--- config.mk ---
export PLATFORM = asap7
export DESIGN_NAME = im_loader_flat
export DESIGN_NICKNAME = d
export VERILOG_FILES = /design/src/rtl/im_loader_pkg.sv /design/src/rtl/im_loader_if.sv /design/src/rtl/im_loader.sv /design/src/flat_wrapper.sv
export SDC_FILE = /design/constraint.sdc
export NUM_CORES = 1
export LEC_CHECK = 0
export BUFFER_PORTS_ARGS = -buffer_cell BUFx2_ASAP7_75t_R
export CORE_MARGIN = 1.2
export CORE_UTILIZATION = 54
export CORNER = BC
export CTS_BUF_LIST = BUFx2_ASAP7_75t_R BUFx4_ASAP7_75t_R BUFx8_ASAP7_75t_R
export DETAILED_ROUTE_END_ITERATION = 12
export PLACE_DENSITY_LB_ADDON = 0.25
export SLEW_MARGIN = 20
export SYNTH_ARGS = -nofsm -noshare
export SYNTH_HDL_FRONTEND = slang
export SYNTH_SLANG_ARGS = --single-unit
--- constraint.sdc ---
# times in ps, capacitances in fF
create_clock -name clk -period 260 [get_ports clk]
set_clock_uncertainty 10 [all_clocks]
set_input_delay 13 -clock clk [delete_from_list [all_inputs] [get_ports clk]]
set_output_delay 13 -clock clk [all_outputs]
set_load 5 [all_outputs]
--- src/rtl/im_loader_pkg.sv ---
// Shared definitions for the boot-time instruction-memory loader:
// state encoding, word type and the big-endian byte-lane select.
package im_loader_pkg;

   typedef logic [31:0] word_t;

   typedef enum logic [2:0] {
      ST_IDLE  = 3'd0,
      ST_RECV  = 3'd1,
      ST_WRITE = 3'd2,
      ST_HOLD  = 3'd3,
      ST_RUN   = 3'd4,
      ST_FULL  = 3'd5
   } state_e;

   localparam int WORD_BYTES = 4;

   // Big-endian lane select: byte 0 is the most significant byte of the word.
   function automatic logic [7:0] be_byte_lane(input word_t word, input logic [1:0] idx);
      logic [7:0] lane;
      case (idx)
         2'd0:    lane = word[31:24];
         2'd1:    lane = word[23:16];
         2'd2:    lane = word[15:8];
         2'd3:    lane = word[7:0];
         default: lane = 8'h00;
      endcase
      return lane;
   endfunction

   // The loader reports busy while an image is in flight (receive, write or release hold).
   function automatic logic state_is_busy(input state_e st);
      logic b;
      case (st)
         ST_RECV, ST_WRITE, ST_HOLD: b = 1'b1;
         default:                    b = 1'b0;
      endcase
      return b;
   endfunction

endpackage

--- src/rtl/im_loader_if.sv ---
// Instruction-word stream into the loader: valid/ready handshake with a
// last-word marker. The source is the master, the loader the slave.
interface im_loader_if;
   import im_loader_pkg::*;

   logic  in_valid;
   word_t in_data;
   logic  in_last;
   logic  in_ready;

   modport master (
      output in_valid,
      output in_data,
      output in_last,
      input  in_ready
   );

   modport slave (
      input  in_valid,
      input  in_data,
      input  in_last,
      output in_ready
   );

endinterface

--- src/rtl/im_loader.sv ---
// Boot-time instruction-memory writer. Accepts 32-bit words from a stream,
// writes them byte-serially big-endian from IM address 0, keeps the core in
// reset until the image is complete, then releases it after a short hold.
module im_loader
   import im_loader_pkg::*;
#(
   parameter int IM_BYTES    = 1024,
   parameter int ADDR_W      = $clog2(IM_BYTES),
   parameter int HOLD_CYCLES = 4
) (
   input  logic              clk,
   input  logic              rst,
   input  logic              load_start_i,
   im_loader_if.slave        in_if,
   output logic              im_we_o,
   output logic [ADDR_W-1:0] im_addr_o,
   output logic [7:0]        im_wdata_o,
   output logic              cpu_rst_o,
   output logic              busy_o,
   output logic              done_o,
   output logic              overflow_o,
   output logic [ADDR_W-2:0] word_count_o
);

   localparam int HOLD_W = $clog2(HOLD_CYCLES + 1);

   // The word base is one bit wider than the byte address so that reaching
   // the end of memory is visible without wrapping back to zero.
   localparam logic [ADDR_W:0]     MEM_END   = (ADDR_W + 1)'(IM_BYTES);
   localparam logic [ADDR_W:0]     BASE_STEP = (ADDR_W + 1)'(WORD_BYTES);
   localparam logic [ADDR_W-2:0]   WCNT_ONE  = (ADDR_W - 1)'(1);
   localparam logic [HOLD_W-1:0]   HOLD_LOAD = HOLD_W'(HOLD_CYCLES);
   localparam logic [HOLD_W-1:0]   HOLD_ONE  = HOLD_W'(1);

   // Control state
   state_e              state_q, state_d;
   logic [ADDR_W:0]     base_q, base_d;
   logic [1:0]          idx_q, idx_d;
   word_t               data_q, data_d;
   logic                last_q, last_d;
   logic [HOLD_W-1:0]   hold_q, hold_d;
   logic [ADDR_W-2:0]   wcnt_q, wcnt_d;

   // Registered outputs
   logic                we_q, we_d;
   logic [ADDR_W-1:0]   addr_q, addr_d;
   logic [7:0]          wdata_q, wdata_d;
   logic                ready_q, ready_d;
   logic                cpu_rst_q, cpu_rst_d;
   logic                busy_q, busy_d;
   logic                done_q, done_d;
   logic                ovf_q, ovf_d;

   // Next-state logic: load_start overrides everything, then per-state behaviour.
   always_comb begin
      state_d = state_q;
      base_d  = base_q;
      idx_d   = idx_q;
      data_d  = data_q;
      last_d  = last_q;
      hold_d  = hold_q;
      wcnt_d  = wcnt_q;

      if (load_start_i) begin
         // Restart abandons any word in flight and begins again at address 0.
         state_d = ST_RECV;
         base_d  = '0;
         idx_d   = 2'd0;
         wcnt_d  = '0;
         hold_d  = '0;
         last_d  = 1'b0;
      end else begin
         case (state_q)
            ST_IDLE: begin
               state_d = ST_IDLE;
            end
            ST_RECV: begin
               if (in_if.in_valid && ready_q) begin
                  data_d  = in_if.in_data;
                  last_d  = in_if.in_last;
                  idx_d   = 2'd0;
                  state_d = ST_WRITE;
               end else begin
                  state_d = ST_RECV;
               end
            end
            ST_WRITE: begin
               if (idx_q == 2'd3) begin
                  base_d = base_q + BASE_STEP;
                  wcnt_d = wcnt_q + WCNT_ONE;
                  // A last word that exactly fills memory still releases the core.
                  if (last_q) begin
                     state_d = ST_HOLD;
                     hold_d  = HOLD_LOAD;
                  end else if (base_d == MEM_END) begin
                     state_d = ST_FULL;
                  end else begin
                     state_d = ST_RECV;
                  end
               end else begin
                  idx_d = idx_q + 2'd1;
               end
            end
            ST_HOLD: begin
               if (hold_q == '0) begin
                  state_d = ST_RUN;
               end else begin
                  hold_d = hold_q - HOLD_ONE;
               end
            end
            ST_RUN: begin
               state_d = ST_RUN;
            end
            ST_FULL: begin
               state_d = ST_FULL;
            end
            default: begin
               state_d = ST_IDLE;
            end
         endcase
      end
   end

   // Output next values are derived from the next state so every output is a flop.
   always_comb begin
      we_d      = (state_d == ST_WRITE);
      ready_d   = (state_d == ST_RECV);
      busy_d    = state_is_busy(state_d);
      done_d    = (state_d == ST_RUN);
      cpu_rst_d = (state_d != ST_RUN);
      ovf_d     = (state_d == ST_FULL);
      addr_d    = addr_q;
      wdata_d   = wdata_q;

      if (state_d == ST_WRITE) begin
         addr_d  = base_d[ADDR_W-1:0] + ADDR_W'(idx_d);
         wdata_d = be_byte_lane(data_d, idx_d);
      end else if (load_start_i) begin
         addr_d  = '0;
         wdata_d = wdata_q;
      end else begin
         addr_d  = addr_q;
         wdata_d = wdata_q;
      end
   end

   // State and output registers; reset drops the write strobe immediately.
   always_ff @(posedge clk or posedge rst) begin
      if (rst) begin
         state_q   <= ST_IDLE;
         base_q    <= '0;
         idx_q     <= 2'd0;
         data_q    <= '0;
         last_q    <= 1'b0;
         hold_q    <= '0;
         wcnt_q    <= '0;
         we_q      <= 1'b0;
         addr_q    <= '0;
         wdata_q   <= 8'h00;
         ready_q   <= 1'b0;
         cpu_rst_q <= 1'b1;
         busy_q    <= 1'b0;
         done_q    <= 1'b0;
         ovf_q     <= 1'b0;
      end else begin
         state_q   <= state_d;
         base_q    <= base_d;
         idx_q     <= idx_d;
         data_q    <= data_d;
         last_q    <= last_d;
         hold_q    <= hold_d;
         wcnt_q    <= wcnt_d;
         we_q      <= we_d;
         addr_q    <= addr_d;
         wdata_q   <= wdata_d;
         ready_q   <= ready_d;
         cpu_rst_q <= cpu_rst_d;
         busy_q    <= busy_d;
         done_q    <= done_d;
         ovf_q     <= ovf_d;
      end
   end

   assign in_if.in_ready = ready_q;
   assign im_we_o        = we_q;
   assign im_addr_o      = addr_q;
   assign im_wdata_o     = wdata_q;
   assign cpu_rst_o      = cpu_rst_q;
   assign busy_o         = busy_q;
   assign done_o         = done_q;
   assign overflow_o     = ovf_q;
   assign word_count_o   = wcnt_q;

endmodule

--- src/flat_wrapper.sv ---
// flat-port wrapper written by rule: the top's interface ports become plain ports
module im_loader_flat import im_loader_pkg::*;
#(
   parameter int IM_BYTES    = 1024,
   parameter int ADDR_W      = $clog2(IM_BYTES),
   parameter int HOLD_CYCLES = 4
)
  (clk, rst, load_start_i, im_we_o, im_addr_o, im_wdata_o, cpu_rst_o, busy_o, done_o, overflow_o, word_count_o, in_if_in_valid, in_if_in_data, in_if_in_last, in_if_in_ready);
  im_loader_if in_if_i ();
  input  logic clk;
  input  logic rst;
  input  logic load_start_i;
  output logic im_we_o;
  output logic [ADDR_W-1:0] im_addr_o;
  output logic [7:0] im_wdata_o;
  output logic cpu_rst_o;
  output logic busy_o;
  output logic done_o;
  output logic overflow_o;
  output logic [ADDR_W-2:0] word_count_o;
  input wire logic [$bits(in_if_i.in_valid)-1:0] in_if_in_valid;
  input wire logic [$bits(in_if_i.in_data)-1:0] in_if_in_data;
  input wire logic [$bits(in_if_i.in_last)-1:0] in_if_in_last;
  output wire logic [$bits(in_if_i.in_ready)-1:0] in_if_in_ready;
  assign in_if_i.in_valid = in_if_in_valid;
  assign in_if_i.in_data = in_if_in_data;
  assign in_if_i.in_last = in_if_in_last;
  assign in_if_in_ready = in_if_i.in_ready;
  im_loader #(.IM_BYTES(IM_BYTES), .ADDR_W(ADDR_W), .HOLD_CYCLES(HOLD_CYCLES)) u_core (.clk(clk), .rst(rst), .load_start_i(load_start_i), .in_if(in_if_i), .im_we_o(im_we_o), .im_addr_o(im_addr_o), .im_wdata_o(im_wdata_o), .cpu_rst_o(cpu_rst_o), .busy_o(busy_o), .done_o(done_o), .overflow_o(overflow_o), .word_count_o(word_count_o));
endmodule
## Word level (Yosys, flattened, before mapping)

Cells that the tools add are included.

| word-level totals | value |
|---|---|
| register bits after elaboration | 85 |
| latch bits | 0 |
| bits in writable memories | 0 |
| ROM bits | 0 |
| bits of input ports | 37 |
| output and inout port bits | 33 |
| logic and storage cells | 85 |
| memories kept | 0 |

| operators by class | value |
|---|---|
| add/subtract/negate cells | 5 |
| multipliers | 0 |
| div/mod/pow operators | 0 |
| order comparisons | 0 |
| eq/ne operators | 19 |
| shift operators | 0 |
| multiplexer cells | 32 |
| bitwise logic cells | 0 |
| reduce and logical (&&, ||, !) cells | 13 |

Operators with widths:

| cell | count |
|---|---|
| $mux W32 | 3 |
| $mux W11 | 3 |
| $pmux W8 S4 | 1 |
| $mux W3 | 9 |
| $mux W9 | 3 |
| $mux W10 | 2 |
| $pmux W3 S5 | 1 |
| $eq A3 B2 Y1 const B | 4 |
| $eq A3 B3 Y1 const B | 4 |
| $add A11 B3 Y11 const B | 1 |
| $eq A11 B11 Y1 const B | 1 |
| $add A10 B2 Y10 | 1 |
| $reduce_bool A2 Y1 | 5 |
| $add A9 B1 Y9 const B | 1 |
| $mux W2 | 4 |
| $eq A2 B2 Y1 const B | 3 |
| $eq A3 B1 Y1 const B | 2 |
| $ne A3 B2 Y1 const B | 2 |
| $ne A3 B3 Y1 const B | 2 |
| $pmux W3 S2 | 1 |
| $mux W1 | 4 |
| $pmux W2 S2 | 1 |
| $reduce_and A2 Y1 | 2 |
| $reduce_and A4 Y1 | 1 |
| other kinds (8) | 8 |

## Longest topological paths before layout

Gate-level depths: netlist (run 1).

| depth | value |
|---|---|
| depth in word-level cells | 10 |
| mapped depth | 10 |

## Least setup slack after synthesis (run 1)

OpenSTA, ideal clock, no wires.

| timing | value |
|---|---|
| path type | register to register |
| start | register u_core.state_q[0] |
| end | register u_core.wcnt_q[8], in the netlist u_core.word_count_o[8] |
| setup time | 14.6 ps |
| data arrival time | 246.5 ps |
| path slack | -11.1 ps |
| cell stages (with the launch flop) | 9 |
| buffers on the path | 1 |
| period minus slack after synthesis | 271.1 ps |
| cells stage by stage | DFFASRHQNx1 INVx2 OR5x1 BUFx6f OR3x2 OR5x1 OR3x1 XNOR2x1 AND2x4 |

| on the way | value |
|---|---|
| longest elaborated chain between the ends | 3 |

Ends and longest elaborated chain:

| what | line | RTL |
|---|---|---|
| start, declared | im_loader.sv:36 | `state_e state_q, state_d;` |
| start signal, assigned | im_loader.sv:166 | `state_q <= state_d;` |
| $eq A3 B2 Y1 | im_loader.sv:73 | `case (state_q)` |
| $reduce_bool A2 Y1 (no source line) | n/a |  |
| $reduce_and A2 Y1 (no source line) | n/a |  |
| end signal, assigned | im_loader.sv:172 | `wcnt_q <= wcnt_d;` |
| end, declared | im_loader.sv:42 | `logic [ADDR_W-2:0] wcnt_q, wcnt_d;` |

No other way between the ends.
A chain may end at the register's enable or synchronous reset.

## Worst setup path after layout (run 1)

| timing | value |
|---|---|
| start | register u_core.state_q[0] |
| end | register u_core.wdata_q[6], in the netlist u_core.im_wdata_o[6] |

| on the way | value |
|---|---|
| longest elaborated chain between the ends | 5 |

Ends and longest elaborated chain:

| what | line | RTL |
|---|---|---|
| $eq A3 B2 Y1 / $eq A3 B1 Y1 (equally long branches) | im_loader.sv:73 |  |
| $pmux W2 S2 | im_loader.sv:73 |  |
| $mux W2 | im_loader.sv:64 | `if (load_start_i) begin` |
| $eq A2 B2 Y1, or another cell as far along | im_loader_pkg.sv:21 | `case (idx)` |
| $pmux W8 S4 | im_loader_pkg.sv:21 |  |
| end signal, assigned | im_loader.sv:175 | `wdata_q <= wdata_d;` |
| end, declared | im_loader.sv:47 | `logic [7:0] wdata_q, wdata_d;` |

Parallel ways exist; a longest one is shown, timed or not.

==> results of run 1 <==
where the power goes:
group          switching [mW]  leakage, nW  internal, mW  total, mW
Sequential             0.0468         9.30         0.580      0.627
Combinational           0.346         33.1         0.321      0.666
Clock                   0.158         1.17         0.134      0.292
Total                   0.551         43.5          1.03       1.59
synth_stat cells (2+ instances only):
cell type	n
OA21x2	27
XOR2x2	3
AOI211x1	8
AOI22x1	2
OR3x2	2
OR5x1	5
INVx2	3
AND5x1	2
DFFASRHQNx1	85
OAI21x1	14
AND3x1	34
AO21x1	35
OR2x2	16
OR4x2	2
AND2x2	22
OR4x1	15
INVx1	84
BUFx3	6
OA211x2	17
OAI22x1	2
NAND2x1	7
OR3x1	8
NOR2x1	21
BUFx2	15
XNOR2x2	16
critical path: cells and delay by family (launching register included):
kind                   cells  cell delay [ps]
DFF                        1               49
buffers and inverters      2               25
AOI/OAI and AO/OA          3               59
and+or+nand+nor            3              102
final cells by class:
class / instances / area (µm²) / area share (%)
tie: 85 / 3.72 / 4.30
multi-input combinational: 270 / 28.9 / 33.4
clock buffer: 14 / 1.49 / 1.72
timing repair buffer: 182 / 13.8 / 16.0
sequential: 85 / 32.2 / 37.2
clock inverter: 1 / 0.0729 / 0.0843
tap: 80 / 2.33 / 2.70
inverter: 88 / 3.94 / 4.55
metrics by stage:
step	cell area [µm²]	hold slack (ps)	util (%)	setup TNS, ps
after global routing	86.5	0.129	72.7	-3.03
after CTS	85.8	0.0595	72.1	0
after global placement	78.0	17.7	65.5	0
after detailed placement	78.0	17.9	65.5	0
after floorplan	70.3	4.93	-	-5.21
final	86.5	0.488	72.7	0
cell families after synthesis:
kind of cell | share of synthesized area, %
compound gates | 18.6
other cells | 0.0656
xor+xnor | 4.83
flops | 48.3
simple gates | 19.4
buf+inv | 8.53
fa+ha+maj | 0.197
flip-flops by register name (all words and copies together) (netlist names), 2 cells and up:
signal and flops:
u_core.base_q 11, u_core.data_q 32, u_core.hold_q 3, u_core.idx_q 2
u_core.im_addr_o 10, u_core.im_wdata_o 8, u_core.state_q 3, u_core.word_count_o 9
timing repair:
action | in CTS | in global routing
hold endpoints to repair | 63 | 2
endpoints found under the setup margin | 0 | 20
resized for setup | 0 | 3
hold buffers | 86 | 2
setup buffers | 0 | 4
placed cells by master, fill, tap and decap left out, types with 2 or more instances in the layout:
| cell type | n |
|---|---|
| BUFx2 | 160 |
| DFFASRHQNx1 | 85 |
| TIEHIx1 | 85 |
| INVx1 | 83 |
| AO21x1 | 35 |
| AND3x1 | 34 |
| OA21x2 | 27 |
| AND2x2 | 22 |
| BUFx3 | 22 |
| NOR2x1 | 21 |
| OA211x2 | 17 |
| OR2x2 | 16 |
| XNOR2x2 | 16 |
| OR4x1 | 15 |
| OAI21x1 | 14 |
| BUFx4 | 9 |
| OR3x1 | 8 |
| AOI211x1 | 8 |
| NAND2x1 | 7 |
| INVx2 | 4 |
| XOR2x2 | 3 |
| OR5x1 | 3 |
| BUFx6f | 3 |
| OR3x2 | 2 |
| OR5x2 | 2 |
| INVx3 | 2 |
| AND5x2 | 2 |
| AOI22x1 | 2 |
| OR4x2 | 2 |
| OAI22x1 | 2 |
| BUFx8 | 2 |
worst paths after layout:
check	from	cells past startpoint	slack (ps)	to
worst min-delay path	rst	6	0.5	u_core.cpu_rst_o
min in group clk	in_if_in_data[28]	5	2	u_core.data_q[28]
worst max register to register	u_core.state_q[0]	8	4	u_core.im_wdata_o[6]
worst min register to register	u_core.data_q[11]	2	35	u_core.data_q[11]
worst max-delay path	u_core.state_q[0]	8	4	u_core.im_wdata_o[6]
max in group asynchronous	rst	7	182	u_core.base_q[6]
per-layer routing:
layer | vias up | wire, µm
M1 | 1964 | -
M2 | 2836 | 498
M3 | 388 | 736
M4 | 47 | 180
M5 | 0 | 52
M6 | 0 | 0
M7 | - | 0
==> impl_metrics.json, run 1 <==
{
  "cts_made_buffers": 9,
  "drive_gt1_share_pct": 43.7,
  "io_pins": 70,
  "netlist_instances": 466,
  "finalPower_mw": 1.59,
  "start_util_pct": 56.0,
  "antenna_left": 0,
  "nNetsFinal": 758,
  "cts.sinks": 85,
  "syn2layout_area_growth_pct": 29.7,
  "drc": 0,
  "num_vias": 5235,
  "critPathRequiredTime_ps": 294,
  "overflow": 0,
  "p_per_area_nw_per_um2": 18300,
  "avgSynthCellArea_um2": 0.143,
  "path_cells": "INVx2 > BUFx3 > AND5x2 > AND2x2 > AO21x1 > AOI211x1 > OR4x1 > OA21x2",
  "grt_use_m2_pct": 23.0,
  "stdcell_count": 805,
  "synthFlopType": "DFFASRHQNx1",
  "gp_congestion": 0.561,
  "drv_slew": 0,
  "min_period_ps": 256,
  "ys_types": 40,
  "cap_violations": 0,
  "use_m4_pct": 2.80,
  "dp.cells": 698,
  "setup_viol": 0,
  "outcome": "finished clean",
  "ys_seq_elements": 85,
  "clkLatencyLatePin_ps": 47,
  "fin_crit_sh_pct": 98.5,
  "h-tree-depth": 3,
  "grtUsageTotal_pct": 9.90,
  "dpl.hpwl_um": 984,
  "antennaDiodeCount": 0,
  "yosys-top-cells-area": "DFFASRHQNx1 48%, INVx1 5.5%, AO21x1 4.6%",
  "cpMaxStageDelayCell": "DFFASRHQNx1",
  "critPathKind": "reg2reg",
  "cts_buffer_depth": 2,
  "wirelength_mm": 1.47,
  "grt_pass1_vias": 4926,
  "grtUsagem3_pct": 20.0,
  "synth_top_area_share_pct": 48.3,
  "io_buffers": 69,
  "die_h_um": 13.5,
  "min_path_type": "in2async",
  "rsz0062_at_grt": "yes",
  "synthArstFlopShare_pct": 100,
  "busiest_layer": "M2",
  "clk_pin_slew_worst_paths_ps": 18,
  "critPathLaunchType": "register",
  "finalHoldViolCount": 0,
  "cp_max_fo": 16,
  "cts_tree": "done",
  "seq_area_frac_synth_pct": 48.3,
  "grt_start_max_net_pins": 38,
  "core_area_um2": 119,
  "setup_slack_ps": 3.88,
  "vias_per_cell": 6.50,
  "die_w_um": 13.5,
  "syn-cell-area_um2": 66.7,
  "drt_iter0_drc": 124,
  "achievable-frequency_ghz": 3.90,
  "n_fill_cell": 587,
  "p_leak_nw": 43.5,
  "cp-end-kind": "register",
  "grt_pass1_wl_mm": 2.35,
  "worstMarginPinSlew_ps": 79.0,
  "post-place-ws_ps": 5.73,
  "fp.dieArea_um2": 183,
  "synth_area_leader_cell": "DFFASRHQNx1",
  "peakVddDrop_mv": 12.3,
  "dr.pass1.iters": 3,
  "clockRootBuffer": "BUFx4",
  "synth-warning-count": 1,
  "relSlewSlack_pct": 75.3,
  "arrival_ps": 290,
  "wl_per_cell_um": 1.82,
  "slowest_delay_ps": 49,
  "fp-row-count": 40
}
Note: power is estimated with default switching activity, not from simulation.
==> run 2: changes to the inputs <==
ABC_AREA = 1   (was default)
CTS_CLUSTER_DIAMETER = 20   (was default)
==> impl_metrics.json, run 2 <==
{
  "outcome": "finished clean",
  "rr_startpoint": "u_core.state_q[1]",
  "critPathLaunchType": "register",
  "p_leak_nw": 45.0,
  "wirelength_mm": 1.47,
  "final_cell_mix": "171 x BUFx2, 85 x DFFASRHQNx1, 85 x TIEHIx1",
  "ys_seq_elements": 85,
  "core_area_um2": 120,
  "io_pins": 70,
  "setup_slack_ps": 3.19,
  "cts_buffer_depth": 2,
  "grt_pass1_vias": 5074,
  "clockRootBuffer": "BUFx4",
  "drt_iter0_drc": 102,
  "drc": 0,
  "min_path_type": "in2async",
  "cp-startpoint": "u_core.state_q[1]",
  "h-tree-depth": 3,
  "stdcell_count": 838,
  "dpl-instance-area_um2": 78.8,
  "avgSynthCellArea_um2": 0.141,
  "drive_gt1_share_pct": 37.3,
  "syn2layout_area_growth_pct": 31.8,
  "cts_made_buffers": 9,
  "dr_wl_m3_um": 741,
  "die_h_um": 13.6,
  "gp_congestion": 0.567,
  "dpl.hpwl_um": 990,
  "start_util_pct": 56.1,
  "wl_per_cell_um": 1.75,
  "die_w_um": 13.6,
  "min_period_ps": 257,
  "finalPower_mw": 1.60,
  "vias_per_cell": 6.31,
  "path_cells": "BUFx6f > INVx4 > NAND3x2 > NOR2x2 > AO21x1 > NOR2x2 > INVx2 > NOR2x1 > OAI21x1 > BUFx3 > OAI21x1 > NAND2x1 > OAI22x1",
  "post-place-ws_ps": -0.563,
  "largest_reg_flops": 32,
  "synthFlopType": "DFFASRHQNx1",
  "cts.sinks": 85,
  "num_vias": 5291,
  "arrival_ps": 281,
  "synthArstFlopShare_pct": 100,
  "n_fill_cell": 609,
  "fp.dieArea_um2": 184,
  "m2Wirelength_um": 507,
  "antenna_left": 0,
  "reg2regPathDepth": 13,
  "dr.pass1.iters": 4,
  "grt_pass1_wl_mm": 2.38,
  "cp-end-kind": "register",
  "route.m4.wl_um": 165,
  "antennaDiodeCount": 0,
  "netlist_instances": 476,
  "r2r-end": "u_core.im_addr_o[8]",
  "yosys-top-cells-area": "DFFASRHQNx1 48%, NAND2x1 8.3%, AO21x1 7.9%",
  "cap_violations": 0,
  "drv_slew": 0,
  "crit_path_end": "u_core.im_addr_o[8]",
  "synth_most_common_cell": "DFFASRHQNx1",
  "synth_area_leader_cell": "DFFASRHQNx1",
  "crit_cells": 13,
  "grtUsageTotal_pct": 10.0,
  "syn-cell-area_um2": 67.3,
  "critPathTopFamily": "simple AND/OR/NAND/NOR gates",
  "cp_max_fo": 6,
  "peakVddDrop_mv": 13.6,
  "final_cell_area_um2": 88.8,
  "nNetsFinal": 791,
  "worstMarginPinSlew_ps": 66.1,
  "relSlewSlack_pct": 79.4,
  "critPathKind": "reg2reg",
  "seq_area_frac_synth_pct": 47.8,
  "synth_top_area_share_pct": 47.8,
  "clk_pin_slew_worst_paths_ps": 19,
  "clkLatencyLatePin_ps": 48,
  "cpMaxStageDelayCell": "DFFASRHQNx1",
  "fp-row-count": 40,
  "top_register": "u_core.data_q",
  "setup_viol": 0,
  "dp.cells": 711,
  "synth_common_cells": "85 x DFFASRHQNx1, 81 x INVx1, 64 x NAND2x1, 61 x AO21x1, 25 x NOR2x1",
  "slowest_delay_ps": 44,
  "mostFrequentLayoutCell": "BUFx2",
  "p_per_area_nw_per_um2": 18000,
  "grt_start_max_net_pins": 40,
  "achievable-frequency_ghz": 3.89,
  "io_buffers": 69,
  "synth-warning-count": 1,
  "critPathRequiredTime_ps": 284,
  "fin_crit_sh_pct": 98.8,
  "rsz0062_at_grt": "yes",
  "critPathBufInv": 4,
  "r2r_setup_slack_ps": 3,
  "ys_types": 32,
  "cts_tree": "done",
  "dr.max_layer_used": "M5",
  "finalHoldViolCount": 0,
  "overflow": 0
}
run 2: worst min-delay path, delay by kind of cell:
kind                   cells  cell delay, ps
buffers and inverters      6              68
run 2: cells by family (layout without fill, tap and decap cells):
family	Yosys count	after routing	share of synthesized area, %
other	1	85	0.0649
AO/OA/AOI/OAI	134	134	21.0
AND/OR/NAND/NOR	143	143	21.2
XOR/XNOR	8	8	1.91
flip-flops	85	85	47.8
buffers and inverters	105	303	8.01
run 2: metal layers:
| metal | vias to the layer above | track usage, % |
|---|---|---|
| M5 | 0 | 3.25 |
| M7 | - | 0 |
| M1 | 1994 | - |
| M4 | 56 | 2.86 |
| M3 | 388 | 20.4 |
| M6 | 0 | 0 |
| M2 | 2853 | 22.6 |
run 2: power by group:
part	leakage [nW]	switching, mW	internal, mW
registers	9.28	0.0582	0.570
logic	34.6	0.373	0.313
clock network	1.08	0.168	0.113
run 2: how the worst min path moves through the flow:
stage | to | startpoint | cells after the start | slack, ps
2_1_floorplan | u_core.idx_q[1] | load_start_i | 1 | 5
3_3_place_gp | u_core.data_q[25] | rst | 2 | 18
3_5_place_dp | u_core.data_q[24] | rst | 2 | 19
4_1_cts | u_core.data_q[19] | in_if_in_data[19] | 6 | 0.3
5_1_grt | u_core.cpu_rst_o | rst | 6 | 0.2
6_report | u_core.cpu_rst_o | rst | 6 | 0.4
run 2: cell type report:
cell class	instances	area (µm²)	share of cell area, %
timing repair buffer	198	15.1	17.0
sequential	85	32.2	36.3
tie	85	3.72	4.19
clock inverter	4	0.292	0.329
tap	80	2.33	2.63
clock buffer	11	1.17	1.31
multi-input combinational	285	29.7	33.5
inverter	90	4.21	4.75
run 2: what timing repair did:
action | CTS | global route
endpoints found under the hold margin | 67 | 0
setup buffers | 2 | 9
resized for setup | 0 | 5
setup endpoints to repair | 13 | 16
cloned | 0 | 0
pin swaps | 0 | 5
hold buffers | 101 | 0
run 2: through the flow:
stage | hold WS, ps | setup TNS [ps] | util (%)
after detailed placement | 18.9 | -0.800 | 65.6
after CTS | 0.335 | 0 | 73.1
after floorplan | 4.75 | 0 | -
final | 0.368 | 0 | 73.9
after global routing | 0.202 | -10.7 | 73.9
after global placement | 18.3 | 0 | 65.6
==> run 3: changes to the inputs <==
CORE_UTILIZATION = 60   (was 54)
clock period = 305 ps   (was 260 ps; I/O delays follow)
==> impl_metrics.json, run 3 (same netlist as run 2, synthesis figures left out) <==
{
  "grt_pass1_vias": 5035,
  "io_pins": 70,
  "grt_start_max_net_pins": 49,
  "drc": 0,
  "worstMarginPinSlew_ps": 132,
  "num_vias": 5156,
  "wirelength_mm": 1.44,
  "min_period_ps": 284,
  "dr_wl_m3_um": 743,
  "critPathLaunchType": "register",
  "start_util_pct": 62.3,
  "fp.dieArea_um2": 169,
  "critPathRequiredTime_ps": 330,
  "antennaDiodeCount": 0,
  "top_register": "u_core.data_q",
  "finalHoldViolCount": 0,
  "fp-row-count": 38,
  "m2Wirelength_um": 481,
  "overflow": 0,
  "final_util_pct": 79.9,
  "setup_viol": 0,
  "cts_setup_buffers": 0,
  "mostFrequentLayoutCell": "BUFx2",
  "clkLatencyLatePin_ps": 49,
  "dpl.hpwl_um": 977,
  "p_leak_nw": 42.1,
  "drv_slew": 0,
  "die_w_um": 13.0,
  "drive_gt1_share_pct": 34.9,
  "achievable-frequency_ghz": 3.52,
  "cp_max_fo": 8,
  "rsz0062_at_grt": "no",
  "min_path_type": "in2reg",
  "fin_tns_setup_ps": 0,
  "relSlewSlack_pct": 58.8,
  "ctsHoldBuffers": 95,
  "nNetsFinal": 767,
  "gp_congestion": 0.557,
  "fin_crit_sh_pct": 93.3,
  "cts.repair.resized": 0,
  "drt_iter0_drc": 128,
  "h-tree-depth": 3,
  "grt_pass1_wl_mm": 2.35,
  "critPathKind": "reg2reg",
  "cts.sinks": 85,
  "n_fill_cell": 508,
  "p_per_area_nw_per_um2": 15500,
  "cts_tree": "done",
  "cts_made_buffers": 9,
  "reg2regPathDepth": 10,
  "antenna_left": 0,
  "holdPathStages": 3,
  "largest_reg_flops": 32,
  "die_h_um": 13.0,
  "clk_pin_slew_worst_paths_ps": 27,
  "final_cell_mix": "177 x BUFx2, 85 x DFFASRHQNx1, 85 x TIEHIx1",
  "arrival_ps": 309,
  "grtUsageTotal_pct": 10.7,
  "io_buffers": 69,
  "cp-end-kind": "register",
  "peakVddDrop_mv": 10.8,
  "vias_per_cell": 6.37,
  "wl_per_cell_um": 1.78,
  "clockRootBuffer": "BUFx2",
  "cap_violations": 0,
  "core_area_um2": 108,
  "route.m4.wl_um": 168,
  "outcome": "finished clean",
  "syn2layout_area_growth_pct": 28.2,
  "cts_buffer_depth": 2,
  "dr.pass1.iters": 4
}
-- run 3: worst max-delay path, stage by stage (launching register included) --
cell         delay (ps)
DFFASRHQNx1          65
NAND3x2              33
NOR2x2               24
NOR2x2               18
INVx1                14
NOR2x2               13
INVx3                 9
NOR2x2               17
INVx1                22
BUFx3                27
AOI22x1              13
-- run 3: area by class of cell --
class	instances	area, µm²	area share [%]
Clock buffer	13	1.36	1.57
Clock inverter	1	0.0583	0.0676
Inverter	90	4.18	4.85
Multi-Input combinational cell	285	29.7	34.4
Sequential cell	85	32.2	37.3
Tap cell	76	2.22	2.57
Tie cell	85	3.72	4.31
Timing Repair Buffer	174	12.9	14.9
-- run 3: metrics by stage --
step	std cells	hold slack, ps	cell area (µm²)	setup WS, ps	total power, mW
6_report	809	1.11	86.3	20.6	1.34
2_1_floorplan	560	7.00	71.0	56.8	0.974
4_1_cts	805	0.00559	86.0	22.8	1.33
5_1_grt	809	-0.200	86.3	12.7	1.38
3_5_place_dp	696	22.4	77.7	28.2	1.06
3_3_place_gp	696	22.0	77.7	32.6	1.05
-- run 3: where the power goes --
group / total (mW) / internal, mW / switching (mW)
clock network: 0.235 / 0.0993 / 0.136
registers: 0.542 / 0.485 / 0.0563
logic: 0.564 / 0.256 / 0.308
total: 1.34 / 0.841 / 0.500
-- run 3: final timing paths --
kind | from | endpoint | slack (ps)
hold reg to reg | u_core.im_addr_o[1] | u_core.im_addr_o[1] | 29
min in group asynchronous | rst | u_core.data_q[25] | 16
setup / recovery | u_core.state_q[0] | u_core.im_wdata_o[5] | 21
max in group asynchronous | rst | u_core.word_count_o[4] | 184
hold / removal | load_start_i | u_core.base_q[1] | 1
setup reg to reg | u_core.state_q[0] | u_core.im_wdata_o[5] | 21
-- run 3: per-layer routing --
metal / share of wire [%] / GRT usage [%]
M2: 33 / 24.2
M6: 0 / 0
M4: 12 / 2.81
M7: 0 / 0
M3: 52 / 22.6
M5: 3.0 / 2.53
